$ cat src/rtl/pll_seq_pkg.sv
// Shared constants for the PLL reset sequencer: state encodings, default timing, loss filter length.
// Optional lock-loss filter is enabled by defining PLL_SEQ_LOCK_FILTER_EN.
package pll_seq_pkg;

  localparam logic [2:0] PLL_RST   = 3'd0;
  localparam logic [2:0] WAIT_LOCK = 3'd1;
  localparam logic [2:0] STABLE    = 3'd2;
  localparam logic [2:0] RUN       = 3'd3;
  localparam logic [2:0] FAIL      = 3'd4;

  localparam int unsigned DEF_RST_HOLD_CYCLES     = 12;
  localparam int unsigned DEF_LOCK_TIMEOUT_CYCLES = 12000;
  localparam int unsigned DEF_LOCK_STABLE_CYCLES  = 1200;
  localparam int unsigned DEF_MAX_RETRIES         = 7;
  localparam int unsigned DEF_CNT_W               = 16;

  localparam int unsigned LOSS_FILTER_LEN = 4;
  localparam int unsigned FILT_W          = $clog2(LOSS_FILTER_LEN);

  function automatic logic [7:0] sat_inc8(input logic [7:0] v);
    return (v == 8'hFF) ? v : v + 8'd1;
  endfunction

endpackage

$ cat src/rtl/sync_2ff.sv
// Generic two-flop synchronizer with synchronous active-low reset.
module sync_2ff #(
  parameter int unsigned WIDTH = 1
) (
  input  logic             clk,
  input  logic             rst_n,
  input  logic [WIDTH-1:0] d,
  output logic [WIDTH-1:0] q
);

  logic [WIDTH-1:0] meta;

  always_ff @(posedge clk) begin
    if (!rst_n) begin
      meta <= '0;
      q    <= '0;
    end else begin
      meta <= d;
      q    <= meta;
    end
  end

endmodule

$ cat src/rtl/pll_reset_sequencer.sv
// iCE40 PLL reset sequencer in the 12 MHz reference domain: RESETB pulsing, lock timeout/retry, core reset gating.
// Define PLL_SEQ_LOCK_FILTER_EN to ignore lock-low glitches shorter than LOSS_FILTER_LEN cycles in STABLE/RUN.
module pll_reset_sequencer
  import pll_seq_pkg::*;
#(
  parameter int unsigned RST_HOLD_CYCLES     = DEF_RST_HOLD_CYCLES,
  parameter int unsigned LOCK_TIMEOUT_CYCLES = DEF_LOCK_TIMEOUT_CYCLES,
  parameter int unsigned LOCK_STABLE_CYCLES  = DEF_LOCK_STABLE_CYCLES,
  parameter int unsigned MAX_RETRIES         = DEF_MAX_RETRIES,
  parameter int unsigned CNT_W               = DEF_CNT_W
) (
  input  logic       clk_12m,
  input  logic       rst_n,
  input  logic       locked,
  input  logic       clear_stats,
  output logic       pll_resetb,
  output logic       core_rst_n,
  output logic       ready,
  output logic       fail,
  output logic [2:0] retry_count,
  output logic [7:0] lock_loss_count
);

  logic             lock_s;
  logic             lock_lost;
  logic             run_loss;
  logic [2:0]       state;
  logic [2:0]       state_nx;
  logic [CNT_W-1:0] cnt;
  logic [CNT_W-1:0] cnt_nx;
  logic [2:0]       retry_nx;

  sync_2ff #(.WIDTH(1)) u_lock_sync (
    .clk   (clk_12m),
    .rst_n (rst_n),
    .d     (locked),
    .q     (lock_s)
  );

`ifdef PLL_SEQ_LOCK_FILTER_EN
  logic [FILT_W-1:0] filt_cnt;

  // Loss is declared on the LOSS_FILTER_LEN-th consecutive low sample.
  assign lock_lost = !lock_s && (filt_cnt == FILT_W'(LOSS_FILTER_LEN - 1));

  always_ff @(posedge clk_12m) begin
    if (!rst_n) begin
      filt_cnt <= '0;
    end else if (lock_s || (state_nx != state)) begin
      filt_cnt <= '0;
    end else if (state == STABLE || state == RUN) begin
      filt_cnt <= filt_cnt + FILT_W'(1);
    end
  end
`else
  assign lock_lost = !lock_s;
`endif

  always_comb begin
    state_nx = state;
    cnt_nx   = cnt;
    retry_nx = retry_count;
    run_loss = 1'b0;
    case (state)
      PLL_RST: begin
        if (cnt == CNT_W'(RST_HOLD_CYCLES - 1)) begin
          state_nx = WAIT_LOCK;
          cnt_nx   = '0;
        end else begin
          cnt_nx = cnt + CNT_W'(1);
        end
      end
      WAIT_LOCK: begin
        // Lock seen on the timeout cycle takes priority over the retry.
        if (lock_s) begin
          state_nx = STABLE;
          cnt_nx   = '0;
        end else if (cnt == CNT_W'(LOCK_TIMEOUT_CYCLES - 1)) begin
          cnt_nx = '0;
          if (retry_count == 3'(MAX_RETRIES)) begin
            state_nx = FAIL;
          end else begin
            state_nx = PLL_RST;
            retry_nx = retry_count + 3'd1;
          end
        end else begin
          cnt_nx = cnt + CNT_W'(1);
        end
      end
      STABLE: begin
        if (lock_lost) begin
          state_nx = WAIT_LOCK;
          cnt_nx   = '0;
        end else if (cnt == CNT_W'(LOCK_STABLE_CYCLES - 1)) begin
          state_nx = RUN;
          cnt_nx   = '0;
        end else begin
          cnt_nx = cnt + CNT_W'(1);
        end
      end
      RUN: begin
        if (lock_lost) begin
          state_nx = PLL_RST;
          cnt_nx   = '0;
          retry_nx = 3'd0;
          run_loss = 1'b1;
        end
      end
      FAIL: begin
        state_nx = FAIL;
      end
      default: begin
        state_nx = PLL_RST;
        cnt_nx   = '0;
      end
    endcase
  end

  // Outputs are decoded from the next state so they switch on the same edge as the state register.
  always_ff @(posedge clk_12m) begin
    if (!rst_n) begin
      state           <= PLL_RST;
      cnt             <= '0;
      retry_count     <= '0;
      lock_loss_count <= '0;
      pll_resetb      <= 1'b0;
      core_rst_n      <= 1'b0;
      ready           <= 1'b0;
      fail            <= 1'b0;
    end else begin
      state       <= state_nx;
      cnt         <= cnt_nx;
      retry_count <= retry_nx;
      pll_resetb  <= !((state_nx == PLL_RST) || (state_nx == FAIL));
      core_rst_n  <= (state_nx == RUN);
      ready       <= (state_nx == RUN);
      fail        <= (state_nx == FAIL);
      if (clear_stats) begin
        lock_loss_count <= '0;
      end else if (run_loss) begin
        lock_loss_count <= sat_inc8(lock_loss_count);
      end
    end
  end

endmodule

$ cat config.mk
export PLATFORM = asap7
export DESIGN_NAME = pll_reset_sequencer
export DESIGN_NICKNAME = d
export VERILOG_FILES = /design/src/rtl/pll_seq_pkg.sv /design/src/rtl/sync_2ff.sv /design/src/rtl/pll_reset_sequencer.sv
export SDC_FILE = /design/constraint.sdc
export NUM_CORES = 1
export LEC_CHECK = 0
export ABC_AREA = 0
export CORE_ASPECT_RATIO = 0.5
export CORE_UTILIZATION = 55
export CORNER = TC
export CTS_BUF_LIST = BUFx16f_ASAP7_75t_R
export DETAILED_ROUTE_END_ITERATION = 7
export DONT_BUFFER_PORTS = 1
export PLACE_DENSITY = 0.82
export SLEW_MARGIN = 30
export SYNTH_ARGS = -nofsm -noshare
export SYNTH_HDL_FRONTEND = slang
export SYNTH_HIERARCHICAL = 1
export SYNTH_MINIMUM_KEEP_SIZE = 0
export SYNTH_SLANG_ARGS = --single-unit
$ cat constraint.sdc
# times in ps, capacitances in fF
create_clock -name clk_12m -period 630 [get_ports clk_12m]
set_input_delay 94.5 -clock clk_12m [delete_from_list [all_inputs] [get_ports clk_12m]]
set_output_delay 94.5 -clock clk_12m [all_outputs]
set_load 2 [all_outputs]
$ cat asap7_excerpts/config.mk
# Some lines of asap7/config.mk
# The design's config.mk overrides what is set with ?=.
export DONT_USE_CELLS          = *x1p*_ASAP7* *xp*_ASAP7*
export DONT_USE_CELLS          += SDF* ICG*
export PLACE_DENSITY ?= 0.60
export MIN_ROUTING_LAYER       ?= M2
export MIN_CLK_ROUTING_LAYER   ?= M4
export MAX_ROUTING_LAYER       ?= M7
$ cat asap7_excerpts/tech.lef
# Some lines of asap7/lef/asap7_tech_1x_201209.lef
LAYER M1
  TYPE ROUTING ;
  DIRECTION VERTICAL ;
  PITCH 0.036 ;
  WIDTH 0.018 ;
END M1
LAYER M2
  TYPE ROUTING ;
  DIRECTION HORIZONTAL ;
  WIDTH 0.018 ;
  PITCH 0.045 0.036 ;
END M2
LAYER M3
  TYPE ROUTING ;
  DIRECTION VERTICAL ;
  PITCH 0.036 ;
  WIDTH 0.018 ;
END M3
LAYER M4
  TYPE ROUTING ;
  DIRECTION HORIZONTAL ;
  PITCH 0.048 ;
  WIDTH 0.024 ;
END M4
LAYER M5
  TYPE ROUTING ;
  DIRECTION VERTICAL ;
  PITCH 0.048 ;
  WIDTH 0.024 ;
END M5
LAYER M6
  TYPE ROUTING ;
  DIRECTION HORIZONTAL ;
  PITCH 0.064 ;
  WIDTH 0.032 ;
END M6
LAYER M7
  TYPE ROUTING ;
  DIRECTION VERTICAL ;
  PITCH 0.064 ;
  WIDTH 0.032 ;
  TYPE ROUTING ;
  DIRECTION VERTICAL ;
END M7
# Some lines of asap7/lef/asap7sc7p5t_28_R_1x_220121a.lef
SITE asap7sc7p5t
  CLASS CORE ;
  SIZE 0.054 BY 0.270 ;
END asap7sc7p5t
$ cat asap7_excerpts/setRC.tcl
# Some lines of asap7/setRC.tcl
# kohm/um and fF/um, for estimates until the routed wires are extracted.
set_layer_rc -layer M2 -resistance 4.62311E-02 -capacitance 1.84542E-01
set_layer_rc -layer M3 -resistance 3.63251E-02 -capacitance 1.53955E-01
set_layer_rc -layer M4 -resistance 2.03083E-02 -capacitance 1.89434E-01
set_layer_rc -layer M5 -resistance 1.93005E-02 -capacitance 1.71593E-01
set_layer_rc -layer M6 -resistance 1.18619E-02 -capacitance 1.76146E-01
set_layer_rc -layer M7 -resistance 1.25311E-02 -capacitance 1.47030E-01
set_wire_rc -signal -resistance 3.23151E-02 -capacitance 1.73323E-01
set_wire_rc -clock -resistance 5.13971E-02 -capacitance 1.44549E-01
$ cat asap7_excerpts/cells.lib
/* Parts of the Liberty data used for synthesis and timing (excerpt, values as in the source). It
   holds, for a selection of cell families, the type with the most instances after synthesis (run
   1). It also covers part of the worst setup path after layout (run 1). Some of that path's arcs
   have their delay table, with only the index points near the path's slews and loads. Units and
   nominal conditions, the same in each file, are given once. Other cells, attributes and tables are
   omitted. */
/* asap7/lib/NLDM/asap7sc7p5t_INVBUF_RVT_TT_nldm_220122.lib.gz */
library (asap7sc7p5t_INVBUF_RVT_TT_nldm_211120) {
  delay_model : table_lookup;
  capacitive_load_unit (1,ff);
  leakage_power_unit : "1pW";
  time_unit : "1ps";
  voltage_unit : "1V";
  nom_temperature : 25;
  nom_voltage : 0.7;
  operating_conditions (PVT_0P7V_25C) {
    process : 1;
    temperature : 25;
    voltage : 0.7;
  }
  cell (INVx1_ASAP7_75t_R) {
    area : 0.04374;
    leakage_power () {
      value : 51.1588;
    }
    pin (Y) {
      direction : output;
      function : "!A";
    }
    pin (A) {
      direction : input;
      capacitance : 0.619928;
    }
  }
}
/* asap7/lib/NLDM/asap7sc7p5t_SEQ_RVT_TT_nldm_220123.lib */
library (asap7sc7p5t_SEQ_RVT_TT_nldm_220123) {
  lu_table_template (delay_template_7x7) {
    variable_1 : input_net_transition;
    variable_2 : total_output_net_capacitance;
  }
  cell (DFFHQNx1_ASAP7_75t_R) {
    area : 0.2916;
    leakage_power () {
      value : 229.737;
    }
    pin (QN) {
      direction : output;
      function : "IQN";
      timing () {
        related_pin : "CLK";
        timing_sense : non_unate;
        timing_type : rising_edge;
        cell_fall (delay_template_7x7) {
          index_1 ("10, 20");
          index_2 ("5.76, 11.52");
          values ( \
            "73.1098, 93.7363", \
            "76.3841, 97.0178" \
          );
        }
      }
    }
    pin (CLK) {
      direction : input;
      capacitance : 0.474736;
    }
    pin (D) {
      direction : input;
      capacitance : 0.558822;
    }
    ff (IQN,IQNN) {
      clocked_on : "CLK";
      next_state : "!D";
    }
  }
}
/* asap7/lib/NLDM/asap7sc7p5t_SIMPLE_RVT_TT_nldm_211120.lib.gz */
library (asap7sc7p5t_SIMPLE_RVT_TT_nldm_211120) {
  lu_table_template (delay_template_7x7_x1) {
    variable_1 : input_net_transition;
    variable_2 : total_output_net_capacitance;
  }
  cell (AND3x1_ASAP7_75t_R) {
    area : 0.08748;
    leakage_power () {
      value : 100.76;
    }
    pin (Y) {
      direction : output;
      function : "(A * B * C)";
    }
    pin (A) {
      direction : input;
      capacitance : 0.589755;
    }
    pin (B) {
      direction : input;
      capacitance : 0.553015;
    }
    pin (C) {
      direction : input;
      capacitance : 0.55229;
    }
  }
  cell (AND3x2_ASAP7_75t_R) {
    area : 0.10206;
    pin (Y) {
      direction : output;
      function : "(A * B * C)";
      timing () {
        related_pin : "C";
        timing_sense : positive_unate;
        timing_type : combinational;
        cell_rise (delay_template_7x7_x1) {
          index_1 ("5, 10, 20");
          index_2 ("1.44, 2.88");
          values ( \
            "28.4728, 32.6831", \
            "29.4697, 33.7003", \
            "31.2282, 35.4503" \
          );
        }
      }
    }
    pin (A) {
      direction : input;
      capacitance : 0.590458;
    }
    pin (B) {
      direction : input;
      capacitance : 0.550805;
    }
    pin (C) {
      direction : input;
      capacitance : 0.584114;
    }
  }
  cell (NAND2x1_ASAP7_75t_R) {
    area : 0.08748;
    leakage_power () {
      value : 91.2355;
    }
    pin (Y) {
      direction : output;
      function : "(!A) + (!B)";
    }
    pin (A) {
      direction : input;
      capacitance : 0.990183;
    }
    pin (B) {
      direction : input;
      capacitance : 0.990331;
    }
  }
  cell (NAND2x2_ASAP7_75t_R) {
    area : 0.1458;
    pin (Y) {
      direction : output;
      function : "(!A) + (!B)";
      timing () {
        related_pin : "A";
        timing_sense : negative_unate;
        timing_type : combinational;
        cell_rise (delay_template_7x7_x1) {
          index_1 ("20, 40, 80");
          index_2 ("1.44, 2.88");
          values ( \
            "15.6461, 18.69", \
            "21.1904, 25.2834", \
            "28.903, 34.6813" \
          );
        }
      }
    }
    pin (A) {
      direction : input;
      capacitance : 1.92205;
    }
    pin (B) {
      direction : input;
      capacitance : 2.03952;
    }
  }
  cell (NOR2x1_ASAP7_75t_R) {
    area : 0.08748;
    pin (Y) {
      direction : output;
      function : "(!A * !B)";
      timing () {
        related_pin : "B";
        timing_sense : negative_unate;
        timing_type : combinational;
        cell_fall (delay_template_7x7_x1) {
          index_1 ("20, 40");
          index_2 ("2.88, 5.76, 11.52");
          values ( \
            "19.867, 29.299, 48.0189", \
            "26.2043, 36.3938, 55.0684" \
          );
        }
      }
    }
    pin (A) {
      direction : input;
      capacitance : 1.00136;
    }
    pin (B) {
      direction : input;
      capacitance : 1.01718;
    }
  }
  cell (OR3x1_ASAP7_75t_R) {
    area : 0.08748;
    leakage_power () {
      value : 98.7865;
    }
    pin (Y) {
      direction : output;
      function : "(A) + (B) + (C)";
    }
    pin (A) {
      direction : input;
      capacitance : 0.591509;
    }
    pin (B) {
      direction : input;
      capacitance : 0.553062;
    }
    pin (C) {
      direction : input;
      capacitance : 0.553348;
    }
  }
  cell (OR5x1_ASAP7_75t_R) {
    area : 0.11664;
    pin (Y) {
      direction : output;
      function : "(A) + (B) + (C) + (D) + (E)";
      timing () {
        related_pin : "D";
        timing_sense : positive_unate;
        timing_type : combinational;
        cell_fall (delay_template_7x7_x1) {
          index_1 ("40, 80");
          index_2 ("0.72, 1.44, 2.88");
          values ( \
            "51.3961, 55.9351, 63.1926", \
            "56.8545, 61.5112, 68.937" \
          );
        }
      }
    }
    pin (A) {
      direction : input;
      capacitance : 0.516661;
    }
    pin (B) {
      direction : input;
      capacitance : 0.469667;
    }
    pin (C) {
      direction : input;
      capacitance : 0.468006;
    }
    pin (D) {
      direction : input;
      capacitance : 0.468636;
    }
    pin (E) {
      direction : input;
      capacitance : 0.505944;
    }
  }
}
; The excerpt's cells in the synthesized netlist (run 1)
[synth_cell_usage]
columns = cell, n, total_area_um2
row1 = DFFHQNx1, 34, 9.914
row2 = INVx1, 22, 0.962
row3 = AND3x1, 18, 1.575
row4 = OR3x1, 16, 1.400
row5 = NAND2x1, 9, 0.787
row6 = NOR2x1, 7, 0.612
row7 = OR5x1, 4, 0.467
row8 = NAND2x2, 1, 0.146
row9 = AND3x2, 1, 0.102
row10 = types not in the excerpt (21), 78, 8.617
row11 = all cells, 190, 24.582

; Slew, load and delay along the final worst setup path (run 1)
; With extracted wires. A load is pins plus wire; the timer also models wire resistance, so a delay can differ from the table's value at that load.
[layout_launch]
kind = register to register
launch_clk_at_ps = 39.5
[layout_arcs]
columns = cell, pins, edges, wire_delay_in_ps, input_slew_ps, load_cap_fF, arc_delay_ps, t_out_ps
row1 = DFFHQNx1, CLK to QN, rise to fall, 0.0, 10.1, 7.39, 78.7, 118.2
row2 = NAND2x2, A to Y, fall to rise, 0.5, 66.1, 2.04, 28.3, 147.1
row3 = NOR2x1, B to Y, rise to fall, 0.2, 28.4, 3.02, 23.0, 170.2
row4 = OR5x1, E to Y, fall to fall, 0.1, 37.8, 8.64, 84.1, 254.4
row5 = OR5x1, D to Y, fall to fall, 2.2, 74.4, 1.63, 61.7, 318.2
row6 = XOR2x2, B to Y, fall to rise, 0.1, 23.8, 0.64, 36.7, 355.0
row7 = AND3x2, C to Y, rise to rise, 0.0, 9.6, 0.64, 27.0, 382.1
[layout_path_end]
arrival_time_ps = 382.2
required_ps = 655.8
setup_slack_ps = 273.7

==> impl_metrics.env, run 1 <==
export IMPL_rows=17
export IMPL_post_dp_hpwl_um=277
export IMPL_critPathLaunchType="flip-flop"
export IMPL_die_h_um=6.73
export IMPL_place_inst=216
export IMPL_outcome="finished, final reports clean"
export IMPL_path_clk_slew_ps=10
export IMPL_pwr_share_clk=0.581
export IMPL_layout_nets=193
export IMPL_pwr_share_comb=0.013
export IMPL_async_flop_share=0
export IMPL_ys_flop_type="DFFHQNx1"
export IMPL_synth_fp_nets=194
export IMPL_swShare=0.184
export IMPL_port_buffers=0
export IMPL_n_antenna_cell=0
export IMPL_vias=1647
export IMPL_synthAdderAreaFrac=0
export IMPL_synth_most_common_cell="DFFHQNx1"
export IMPL_finalSetupViolCount=0
export IMPL_gr_usage_all_layers=0.0673
export IMPL_detail_route_first_pass_iterations=4
export IMPL_slew_viol_final=0
export IMPL_htree_levels=2
export IMPL_grt_max_degree=29
export IMPL_avgSynthCellArea_sq_um=0.129
export IMPL_cts_resized=0
export IMPL_cts_path_max_buffers=2
export IMPL_fp_coreArea_sq_um=43.1
export IMPL_routed_wl_m4_um=29
export IMPL_ys_ff_latch=34
export IMPL_yosys_area_top_type="DFFHQNx1"
export IMPL_grt_pass1_vias=1541
export IMPL_required_ps=656
export IMPL_ir_worst_vdd_v=0.00191
export IMPL_synth_xor_area_frac=0.0587
export IMPL_slew_headroom=0.737
export IMPL_p_per_area_nw_per_um2=6050
export IMPL_synth_compound_area_frac=0.106
export IMPL_layout_drive_gt1_share=0.211
export IMPL_first_iter_violations=58
export IMPL_max_freq_mhz=2810
export IMPL_p_leak_nw=25.6
export IMPL_wl_m3_um=190
export IMPL_final_antenna_net_count=0
export IMPL_finalSetupTns_ps=0
export IMPL_grt_pass1_wl_um=662
export IMPL_avgRoutedWirePerCell_um=1.73
export IMPL_vias_per_cell=7.35
export IMPL_drc=0
export IMPL_yosys_area_share_simple=0.355
export IMPL_synth_comb_area_leader="simple AND/OR/NAND/NOR gates"
export IMPL_synth_top_area_share=0.403
export IMPL_synth_common_cells="DFFHQNx1 (34), INVx1 (22), AND3x1 (18)"
export IMPL_worstPathMaxFanout=10
export IMPL_finalClockSkew_ps=2.15
export IMPL_period_needed_ps=356
export IMPL_clock_latency_ps=40
export IMPL_crit_arrival_ps=382
export IMPL_yosysSeqAreaShare=0.403
export IMPL_critical_path_class="reg2reg"
export IMPL_gp_congestion=0.495
export IMPL_cts_tree="done"
export IMPL_cts_setup_buffers=0
export IMPL_cts_buffers=5
export IMPL_p_seq_frac=0.406
export IMPL_ctsHoldBuffers=0
export IMPL_synth_distinct_cells=30
export IMPL_area_growth_pct=9.31
export IMPL_die_area_sq_um=77.1
export IMPL_timing_final_crit_share=0.566
export IMPL_chipWidth_um=11.5
export IMPL_hold_class="in2reg"
export IMPL_synth_warnings=33
export IMPL_tightest_slew_ps=84.3
export IMPL_internal_power_mw=0.133
export IMPL_ios=19
export IMPL_cp_end_kind="flip-flop"
export IMPL_rsz0062_at_grt="false"
export IMPL_finalHoldViolCount=0
export IMPL_netlist_top_cells_area="DFFHQNx1 (40%), AND4x1 (6.6%), AND3x1 (6.4%)"
export IMPL_initial_core_util=0.570
export IMPL_cap_violations=0
export IMPL_grt_overflow=0
export IMPL_clkSinkCount=34
export IMPL_wirelength_um=388
export IMPL_place_area_sq_um=24.8
export IMPL_final_cell_area_sq_um=26.9
export IMPL_synth_area_sq_um=24.6
export IMPL_cts_root_buf="BUFx16f"
export IMPL_p_sw_mw=0.0299
export IMPL_fin_cells=224
export IMPL_synth_cells=190
export IMPL_wl_m2_um=155
-- stage by stage --
step | power (mW) | hold slack, ps | utilization | setup WS (ps)
finish | 0.163 | 58.0 | 0.623 | 274
global route | 0.165 | 56.8 | 0.623 | 268
CTS | 0.163 | 56.6 | 0.623 | 275
detailed placement | 0.0695 | 63.0 | 0.576 | 272
global placement | 0.0695 | 62.3 | 0.576 | 278
floorplan | 0.0699 | 62.3 | - | 303
-- cells by family after synthesis --
group,after synthesis
xor gates and xnor gates,9
buffers and inverters,33
and+or+nand+nor,92
DFF,34
AOI/OAI and AO/OA,22
-- worst max-delay path, cell delays in order (launching register included) --
cell and delay (ps):
DFFHQNx1 79, NAND2x2 28, NOR2x1 23, OR5x1 84, OR5x1 62, XOR2x2 37
AND3x2 27
-- cell usage in the layout, fill, tap and decap left out, drive strengths merged, types with 2 or more instances in the layout --
| cell type | netlist | routed |
|---|---|---|
| AND2 | 9 | 9 |
| AND4 | 16 | 16 |
| BUF | 8 | 6 |
| OR5 | 4 | 4 |
| NAND2 | 10 | 10 |
| XOR2 | 7 | 7 |
| INV | 25 | 27 |
| DFFHQN | 34 | 34 |
| AND3 | 19 | 19 |
| XNOR2 | 2 | 2 |
| OR2 | 3 | 3 |
| AO221 | 3 | 3 |
| OAI21 | 7 | 7 |
| NOR2 | 7 | 7 |
| AO21 | 4 | 4 |
| OR3 | 16 | 16 |
| OA21 | 3 | 3 |
| OR4 | 7 | 7 |
| OA211 | 2 | 2 |
-- power groups by stage --
stage / registers [mW] / logic, mW / clock network [mW]
finish: 0.0660 / 0.00210 / 0.0945
global placement: 0.0674 / 0.00208 / 0
global route: 0.0660 / 0.00222 / 0.0969
floorplan: 0.0674 / 0.00259 / 0
CTS: 0.0660 / 0.00210 / 0.0950
detailed placement: 0.0674 / 0.00210 / 0
-- sequential cells by signal, summed over array words and instances (netlist names) --
name / flops
cnt: 16
fail: 1
lock_loss_count: 8
pll_resetb: 1
ready: 1
retry_count: 3
state: 2
u_lock_sync/meta: 1
u_lock_sync/q: 1
-- routing by layer --
layer / vias to the layer above / part of all wire / global-route usage
M5: 0 / 0.031 / 0.0242
M6: 0 / 0 / 0
M4: 19 / 0.075 / 0.0323
M2: 898 / 0.40 / 0.131
M3: 69 / 0.49 / 0.142
M1: 661 / - / -
M7: - / 0 / 0
-- worst paths after layout --
check                   startpoint                to  slack [ps]  cells after the start
setup reg to reg          state[0]           cnt[13]         274                      6
hold reg to reg   u_lock_sync/meta     u_lock_sync/q          63                      2
hold / removal              locked  u_lock_sync/meta          58                      1
setup / recovery          state[0]           cnt[13]         274                      6
-- final cells by class --
| class | instances | area [sq um] |
|---|---|---|
| clock inverters | 2 | 0.117 |
| multi-input cells | 123 | 12.8 |
| fillers | 224 | 16.3 |
| well taps | 34 | 0.991 |
| clock buffers | 6 | 1.92 |
| inverters | 25 | 1.14 |
| flip-flops and latches | 34 | 9.91 |
Note: power is estimated with default switching activity, not from simulation.
==> run 2: changes to the inputs <==
--- a/config.mk
+++ b/config.mk
@@ -12,7 +12,7 @@
 export CTS_BUF_LIST = BUFx16f_ASAP7_75t_R
 export DETAILED_ROUTE_END_ITERATION = 7
 export DONT_BUFFER_PORTS = 1
-export PLACE_DENSITY = 0.82
+export PLACE_DENSITY = 0.85
 export SLEW_MARGIN = 30
 export SYNTH_ARGS = -nofsm -noshare
 export SYNTH_HDL_FRONTEND = slang
==> constraint.sdc (replaced) <==
# times in ps, capacitances in fF
create_clock -name clk_12m -period 300 [get_ports clk_12m]
set_input_delay 45 -clock clk_12m [delete_from_list [all_inputs] [get_ports clk_12m]]
set_output_delay 45 -clock clk_12m [all_outputs]
set_load 2 [all_outputs]
==> run 2 against run 1 <==
  * The run now ends with setup timing unresolved
  * Critical path depth did not move
  * Wire length rose by 10%
  * Die area did not move
  * Utilization rose by 4.7 points
  * Via count rose by 6.1%
  * Count of clock-buffer cells in the layout fell by 1
  * Non-clock buffer count rose by 24
  * Flip-flop and latch count did not move
  * Final cell count rose by 11%
  * Critical endpoint unchanged
  * Setup slack got worse by 280 ps
  * Maximum frequency rose by 18%
==> impl_metrics.env, run 2 (synthesized netlist as in run 1, its figures left out) <==
export IMPL_outcome="finished with violations"
export IMPL_violations="setup timing"
export IMPL_detail_route_first_pass_iterations=3
export IMPL_gp_congestion=0.544
export IMPL_fin_cells=248
export IMPL_largest_reg_flops=16
export IMPL_top_register="cnt"
export IMPL_fp_coreArea_sq_um=43.1
export IMPL_hold_class="in2reg"
export IMPL_vias=1748
export IMPL_grt_pass1_wl_um=734
export IMPL_grt_pass1_vias=1699
export IMPL_cp_slowest_stage_delay_ps=65
export IMPL_drc=0
export IMPL_slew_viol_final=0
export IMPL_multi_input_area_sq_um=12.9
export IMPL_critPathBufInv=0
export IMPL_finalHoldViolCount=0
export IMPL_pwr_share_clk=0.552
export IMPL_busiest_layer="M3"
export IMPL_port_buffers=0
export IMPL_first_iter_violations=32
export IMPL_rr_worst_depth=6
export IMPL_rows=17
export IMPL_fillers=161
export IMPL_crit_family="simple AND/OR/NAND/NOR gates"
export IMPL_tightest_slew_ps=59.1
export IMPL_worst_path_stages=6
export IMPL_grt_use_m3=0.156
export IMPL_timing_final_crit_share=1.01
export IMPL_crit_path_start="state[0]"
export IMPL_grt_max_degree=29
export IMPL_crit_chain="NAND2x2 > NOR2x2 > OR5x1 > OR5x1 > XOR2x2 > AND3x2"
export IMPL_vias_per_cell=7.05
export IMPL_worstPathMaxFanout=5
export IMPL_wirelength_um=428
export IMPL_cts_tree="done"
export IMPL_p_per_area_nw_per_um2=11200
export IMPL_period_needed_ps=302
export IMPL_slew_headroom=0.815
export IMPL_die_area_sq_um=77.1
export IMPL_rsz0062_at_grt="true"
export IMPL_htree_levels=2
export IMPL_chipWidth_um=11.5
export IMPL_critPathSlowestCell="DFFHQNx1"
export IMPL_largestRegisters="cnt: 16 flops, lock_loss_count: 8 flops, retry_count: 3 flops"
export IMPL_r2r_start="state[0]"
export IMPL_clock_latency_ps=41
export IMPL_final_common_cell="DFFHQNx1"
export IMPL_p_leak_nw=30.4
export IMPL_final_antenna_net_count=0
export IMPL_holdWs_ps=7.54
export IMPL_p_sw_mw=0.0637
export IMPL_pwr_share_comb=0.021
export IMPL_finalSetupTns_ps=-1.64
export IMPL_internal_power_mw=0.259
export IMPL_place_inst=234
export IMPL_post_dp_hpwl_um=296
export IMPL_final_cell_area_sq_um=28.9
export IMPL_crit_top_cell="OR5x1"
export IMPL_p_seq_frac=0.427
export IMPL_area_growth_pct=17.6
export IMPL_avgRoutedWirePerCell_um=1.73
export IMPL_swShare=0.197
export IMPL_cap_violations=0
export IMPL_mostFrequentLayoutCells="DFFHQNx1 (33), BUFx3 (24), INVx1 (22)"
export IMPL_crit_arrival_ps=328
export IMPL_initial_core_util=0.570
export IMPL_finalClockSkew_ps=2.79
export IMPL_clkSinkCount=34
export IMPL_worst_hold_path_num_cells=1
export IMPL_cp_end_kind="flip-flop"
export IMPL_required_ps=326
export IMPL_use_m4=0.0339
export IMPL_cts_root_buf="BUFx16f"
export IMPL_grt_overflow=0
export IMPL_r2r_end="cnt[13]"
export IMPL_layout_nets=217
export IMPL_regToRegSetupSlack_ps=-2
export IMPL_critical_path_class="reg2reg"
export IMPL_path_clk_slew_ps=11
export IMPL_layout_setup_ws_ps=-1.64
export IMPL_max_freq_mhz=3320
export IMPL_seq_area_sq_um=9.93
export IMPL_gr_usage_all_layers=0.0743
export IMPL_ir_worst_vdd_v=0.00391
export IMPL_cts_path_max_buffers=2
export IMPL_cts_buffers=5
export IMPL_finalSetupViolCount=1
export IMPL_layout_drive_gt1_share=0.313
export IMPL_place_area_sq_um=26.4
export IMPL_n_antenna_cell=0
export IMPL_die_h_um=6.73
export IMPL_crit_end="cnt[13]"
export IMPL_critPathLaunchType="flip-flop"
export IMPL_grtUsagem2=0.148
export IMPL_post_place_ws_ps=-24.0
export IMPL_ios=19
## run 2: changes by cell type in the layout (fill, tap and decap cells not counted), sizes merged
cell and change:
BUF +23, INV +1
## run 2: final cells by class
class	count	area share
multi-input combinational	123	0.448
clock buffer	5	0.0555
clock inverter	3	0.00706
tap	34	0.0343
inverter	25	0.0393
sequential	34	0.343
timing repair buffer	24	0.0726
## run 2: power by group through the flow
stage | logic, mW | clock network, mW | registers [mW]
after detailed placement | 0.00665 | 0 | 0.141
after global placement | 0.00658 | 0 | 0.141
after floorplan | 0.00542 | 0 | 0.141
after CTS | 0.00668 | 0.178 | 0.138
final | 0.00672 | 0.178 | 0.138
after global routing | 0.00696 | 0.183 | 0.138
## run 2: worst min path at each step
stage,start,end,slack [ps]
6_report,locked,u_lock_sync/meta,8
5_1_grt,locked,u_lock_sync/meta,8
4_1_cts,rst_n,cnt[0],8
3_5_place_dp,rst_n,cnt[0],50
3_3_place_gp,rst_n,cnt[1],50
2_1_floorplan,rst_n,state[1],47
## run 2: worst reg2reg max path, stage by stage, from the launching register on
cell	delay, ps
DFFHQNx1	65
NAND2x2	26
NOR2x2	14
OR5x1	61
OR5x1	57
XOR2x2	37
AND3x2	27
## run 2: stage by stage
stage	power, mW	util
after floorplan	0.147	-
after detailed placement	0.147	0.613
after global routing	0.328	0.670
after CTS	0.323	0.668
final	0.323	0.670
after global placement	0.147	0.613
## run 2: per-layer routing
layer	up-vias	wire length (um)
M1	709	-
M2	912	159
M3	99	213
M4	28	39
M5	0	15
M6	0	0
M7	-	0
## run 2: timing repair
| action | 4_1_cts | 5_1_grt |
|---|---|---|
| setup buffers | 6 | 0 |
| hold buffers | 0 | 0 |
| resized for setup | 2 | 1 |
| setup endpoints to repair | 4 | 12 |
| cloned | 0 | 0 |
| pin swaps | 4 | 8 |
==> run 3: changes to the inputs <==
==> constraint.sdc (replaced) <==
# times in ps, capacitances in fF
create_clock -name clk_12m -period 300 [get_ports clk_12m]
set_input_delay 45 -clock clk_12m [delete_from_list [all_inputs] [get_ports clk_12m]]
set_output_delay 45 -clock clk_12m [all_outputs]
set_load 5 [all_outputs]
==> run 3 against run 2 <==
  * The run still ends with setup timing unresolved
  * Sequential power about the same
  * Clock skew decreased by 0.058 ps
  * Clock power decreased by 4%
  * Utilization increased by 0.24 points
  * Sequential share of layout area decreased by 0.12 points
  * Final cell count increased by 1.2%
  * Final area increased by 0.35%
  * Critical path depth unchanged
  * Register-to-register slack got worse by 2 ps
  * Hold slack improved by 2.4 ps
  * Critical endpoint unchanged
  * Highest routed layer unchanged
==> impl_metrics.env, run 3 (synthesized netlist as in run 1, its figures left out) <==
export IMPL_outcome="finished with violations"
export IMPL_violations="setup timing"
export IMPL_port_buffers=0
export IMPL_gp_congestion=0.539
export IMPL_crit_arrival_ps=329
export IMPL_finalClockSkew_ps=2.73
export IMPL_layout_nets=220
export IMPL_timing_final_crit_share=1.01
export IMPL_r2r_start="state[0]"
export IMPL_required_ps=326
export IMPL_holdWs_ps=9.95
export IMPL_gr_usage_all_layers=0.0702
export IMPL_mostFrequentLayoutCells="DFFHQNx1 (33), BUFx3 (27), INVx1 (25)"
export IMPL_layout_setup_ws_ps=-3.37
export IMPL_cp_slowest_stage_delay_ps=68
export IMPL_grt_overflow=0
export IMPL_critPathBufInv=0
export IMPL_grt_pass1_vias=1669
export IMPL_first_iter_violations=39
export IMPL_area_growth_pct=18.0
export IMPL_crit_top_cell="OR5x1"
export IMPL_clkSinkCount=34
export IMPL_slew_headroom=0.697
export IMPL_rows=17
export IMPL_period_needed_ps=303
export IMPL_critical_path_class="reg2reg"
export IMPL_final_cell_area_sq_um=29.0
export IMPL_grt_pass1_wl_um=699
export IMPL_fp_coreArea_sq_um=43.1
export IMPL_ctsHoldBuffers=0
export IMPL_place_inst=237
export IMPL_grt_max_degree=29
export IMPL_largestRegisters="cnt: 16 flops, lock_loss_count: 8 flops, retry_count: 3 flops"
export IMPL_chipWidth_um=11.5
export IMPL_final_common_cell="DFFHQNx1"
export IMPL_max_freq_mhz=3300
export IMPL_p_per_area_nw_per_um2=10900
export IMPL_finalHoldViolCount=0
export IMPL_ios=19
export IMPL_initial_core_util=0.570
export IMPL_post_dp_hpwl_um=301
export IMPL_tightest_slew_ps=97.0
export IMPL_cts_path_max_buffers=2
export IMPL_htree_levels=2
export IMPL_top_register="cnt"
export IMPL_cts_buffers=5
export IMPL_rsz0062_at_grt="true"
export IMPL_clock_latency_ps=40
export IMPL_cts_root_buf="BUFx16f"
export IMPL_place_area_sq_um=26.7
export IMPL_wirelength_um=412
export IMPL_ir_worst_vdd_v=0.00501
export IMPL_hold_start="locked"
export IMPL_worstPathMaxFanout=6
export IMPL_die_h_um=6.73
export IMPL_critPathSlowestCell="DFFHQNx1"
export IMPL_hold_class="in2reg"
export IMPL_crit_family="simple AND/OR/NAND/NOR gates"
export IMPL_cts_tree="done"
export IMPL_crit_chain="NAND2x2 > NOR2x2 > OR5x1 > OR5x1 > XOR2x2 > AND3x2"
export IMPL_p_leak_nw=30.6
export IMPL_finalSetupViolCount=3
export IMPL_cap_violations=0
export IMPL_vias_per_cell=6.92
export IMPL_avgRoutedWirePerCell_um=1.64
export IMPL_post_place_ws_ps=-21.4
export IMPL_final_core_util=0.673
export IMPL_detail_route_first_pass_iterations=4
export IMPL_crit_path_start="state[0]"
export IMPL_final_antenna_net_count=0
export IMPL_largest_reg_flops=16
export IMPL_cp_end_kind="flip-flop"
export IMPL_layout_drive_gt1_share=0.309
export IMPL_path_clk_slew_ps=9
export IMPL_die_area_sq_um=77.1
export IMPL_fin_cells=251
export IMPL_vias=1738
export IMPL_critPathLaunchType="flip-flop"
export IMPL_n_antenna_cell=0
export IMPL_drc=0
export IMPL_slew_viol_final=0
==> run 3: cell types whose count changed in the layout (fill, tap and decap cells not counted), sizes merged <==
cell | previous run | this run
BUF | 29 | 32
==> run 3: final cells by class <==
class                           instances  area [sq um]
Sequential cell                        34          9.93
Fill cell                             180          14.1
Clock buffer                            5          1.60
Tap cell                               34         0.991
Inverter                               25          1.14
Clock inverter                          3         0.131
Timing Repair Buffer                   27          2.36
Multi-Input combinational cell        123          12.9
==> run 3: routing by layer <==
metal / part of all wire / vias to the layer above / track usage / wire length (um)
M1: - / 715 / - / -
M2: 0.38 / 919 / 0.136 / 155
M7: 0 / - / 0 / 0
M4: 0.083 / 20 / 0.0329 / 34
M6: 0 / 0 / 0 / 0
M5: 0.032 / 0 / 0.0201 / 13
M3: 0.51 / 84 / 0.153 / 209
==> run 3: what timing repair did <==
item	4_1_cts	5_1_grt
pin swaps	11	1
cloned	0	0
setup buffers	4	2
setup endpoints to repair	5	3
gates resized for setup	2	0
==> run 3: worst paths after layout <==
kind | end | slack, ps | cells past startpoint
worst max-delay path | cnt[13] | -3 | 6
worst min-delay path | u_lock_sync/meta | 10 | 1
worst max register to register | cnt[13] | -3 | 6
worst min register to register | u_lock_sync/q | 63 | 2
==> run 3: through the flow <==
step / TNS, ps / total power, mW
finish: -8.03 / 0.316
detailed placement: -63.9 / 0.148
floorplan: -32.8 / 0.147
global route: -23.3 / 0.321
global placement: -48.8 / 0.147
CTS: -9.39 / 0.317
==> run 3: report_power, final <==
group	switching, mW	internal, mW
registers	0.000653	0.137
logic	0.00326	0.00344
clock network	0.0547	0.117
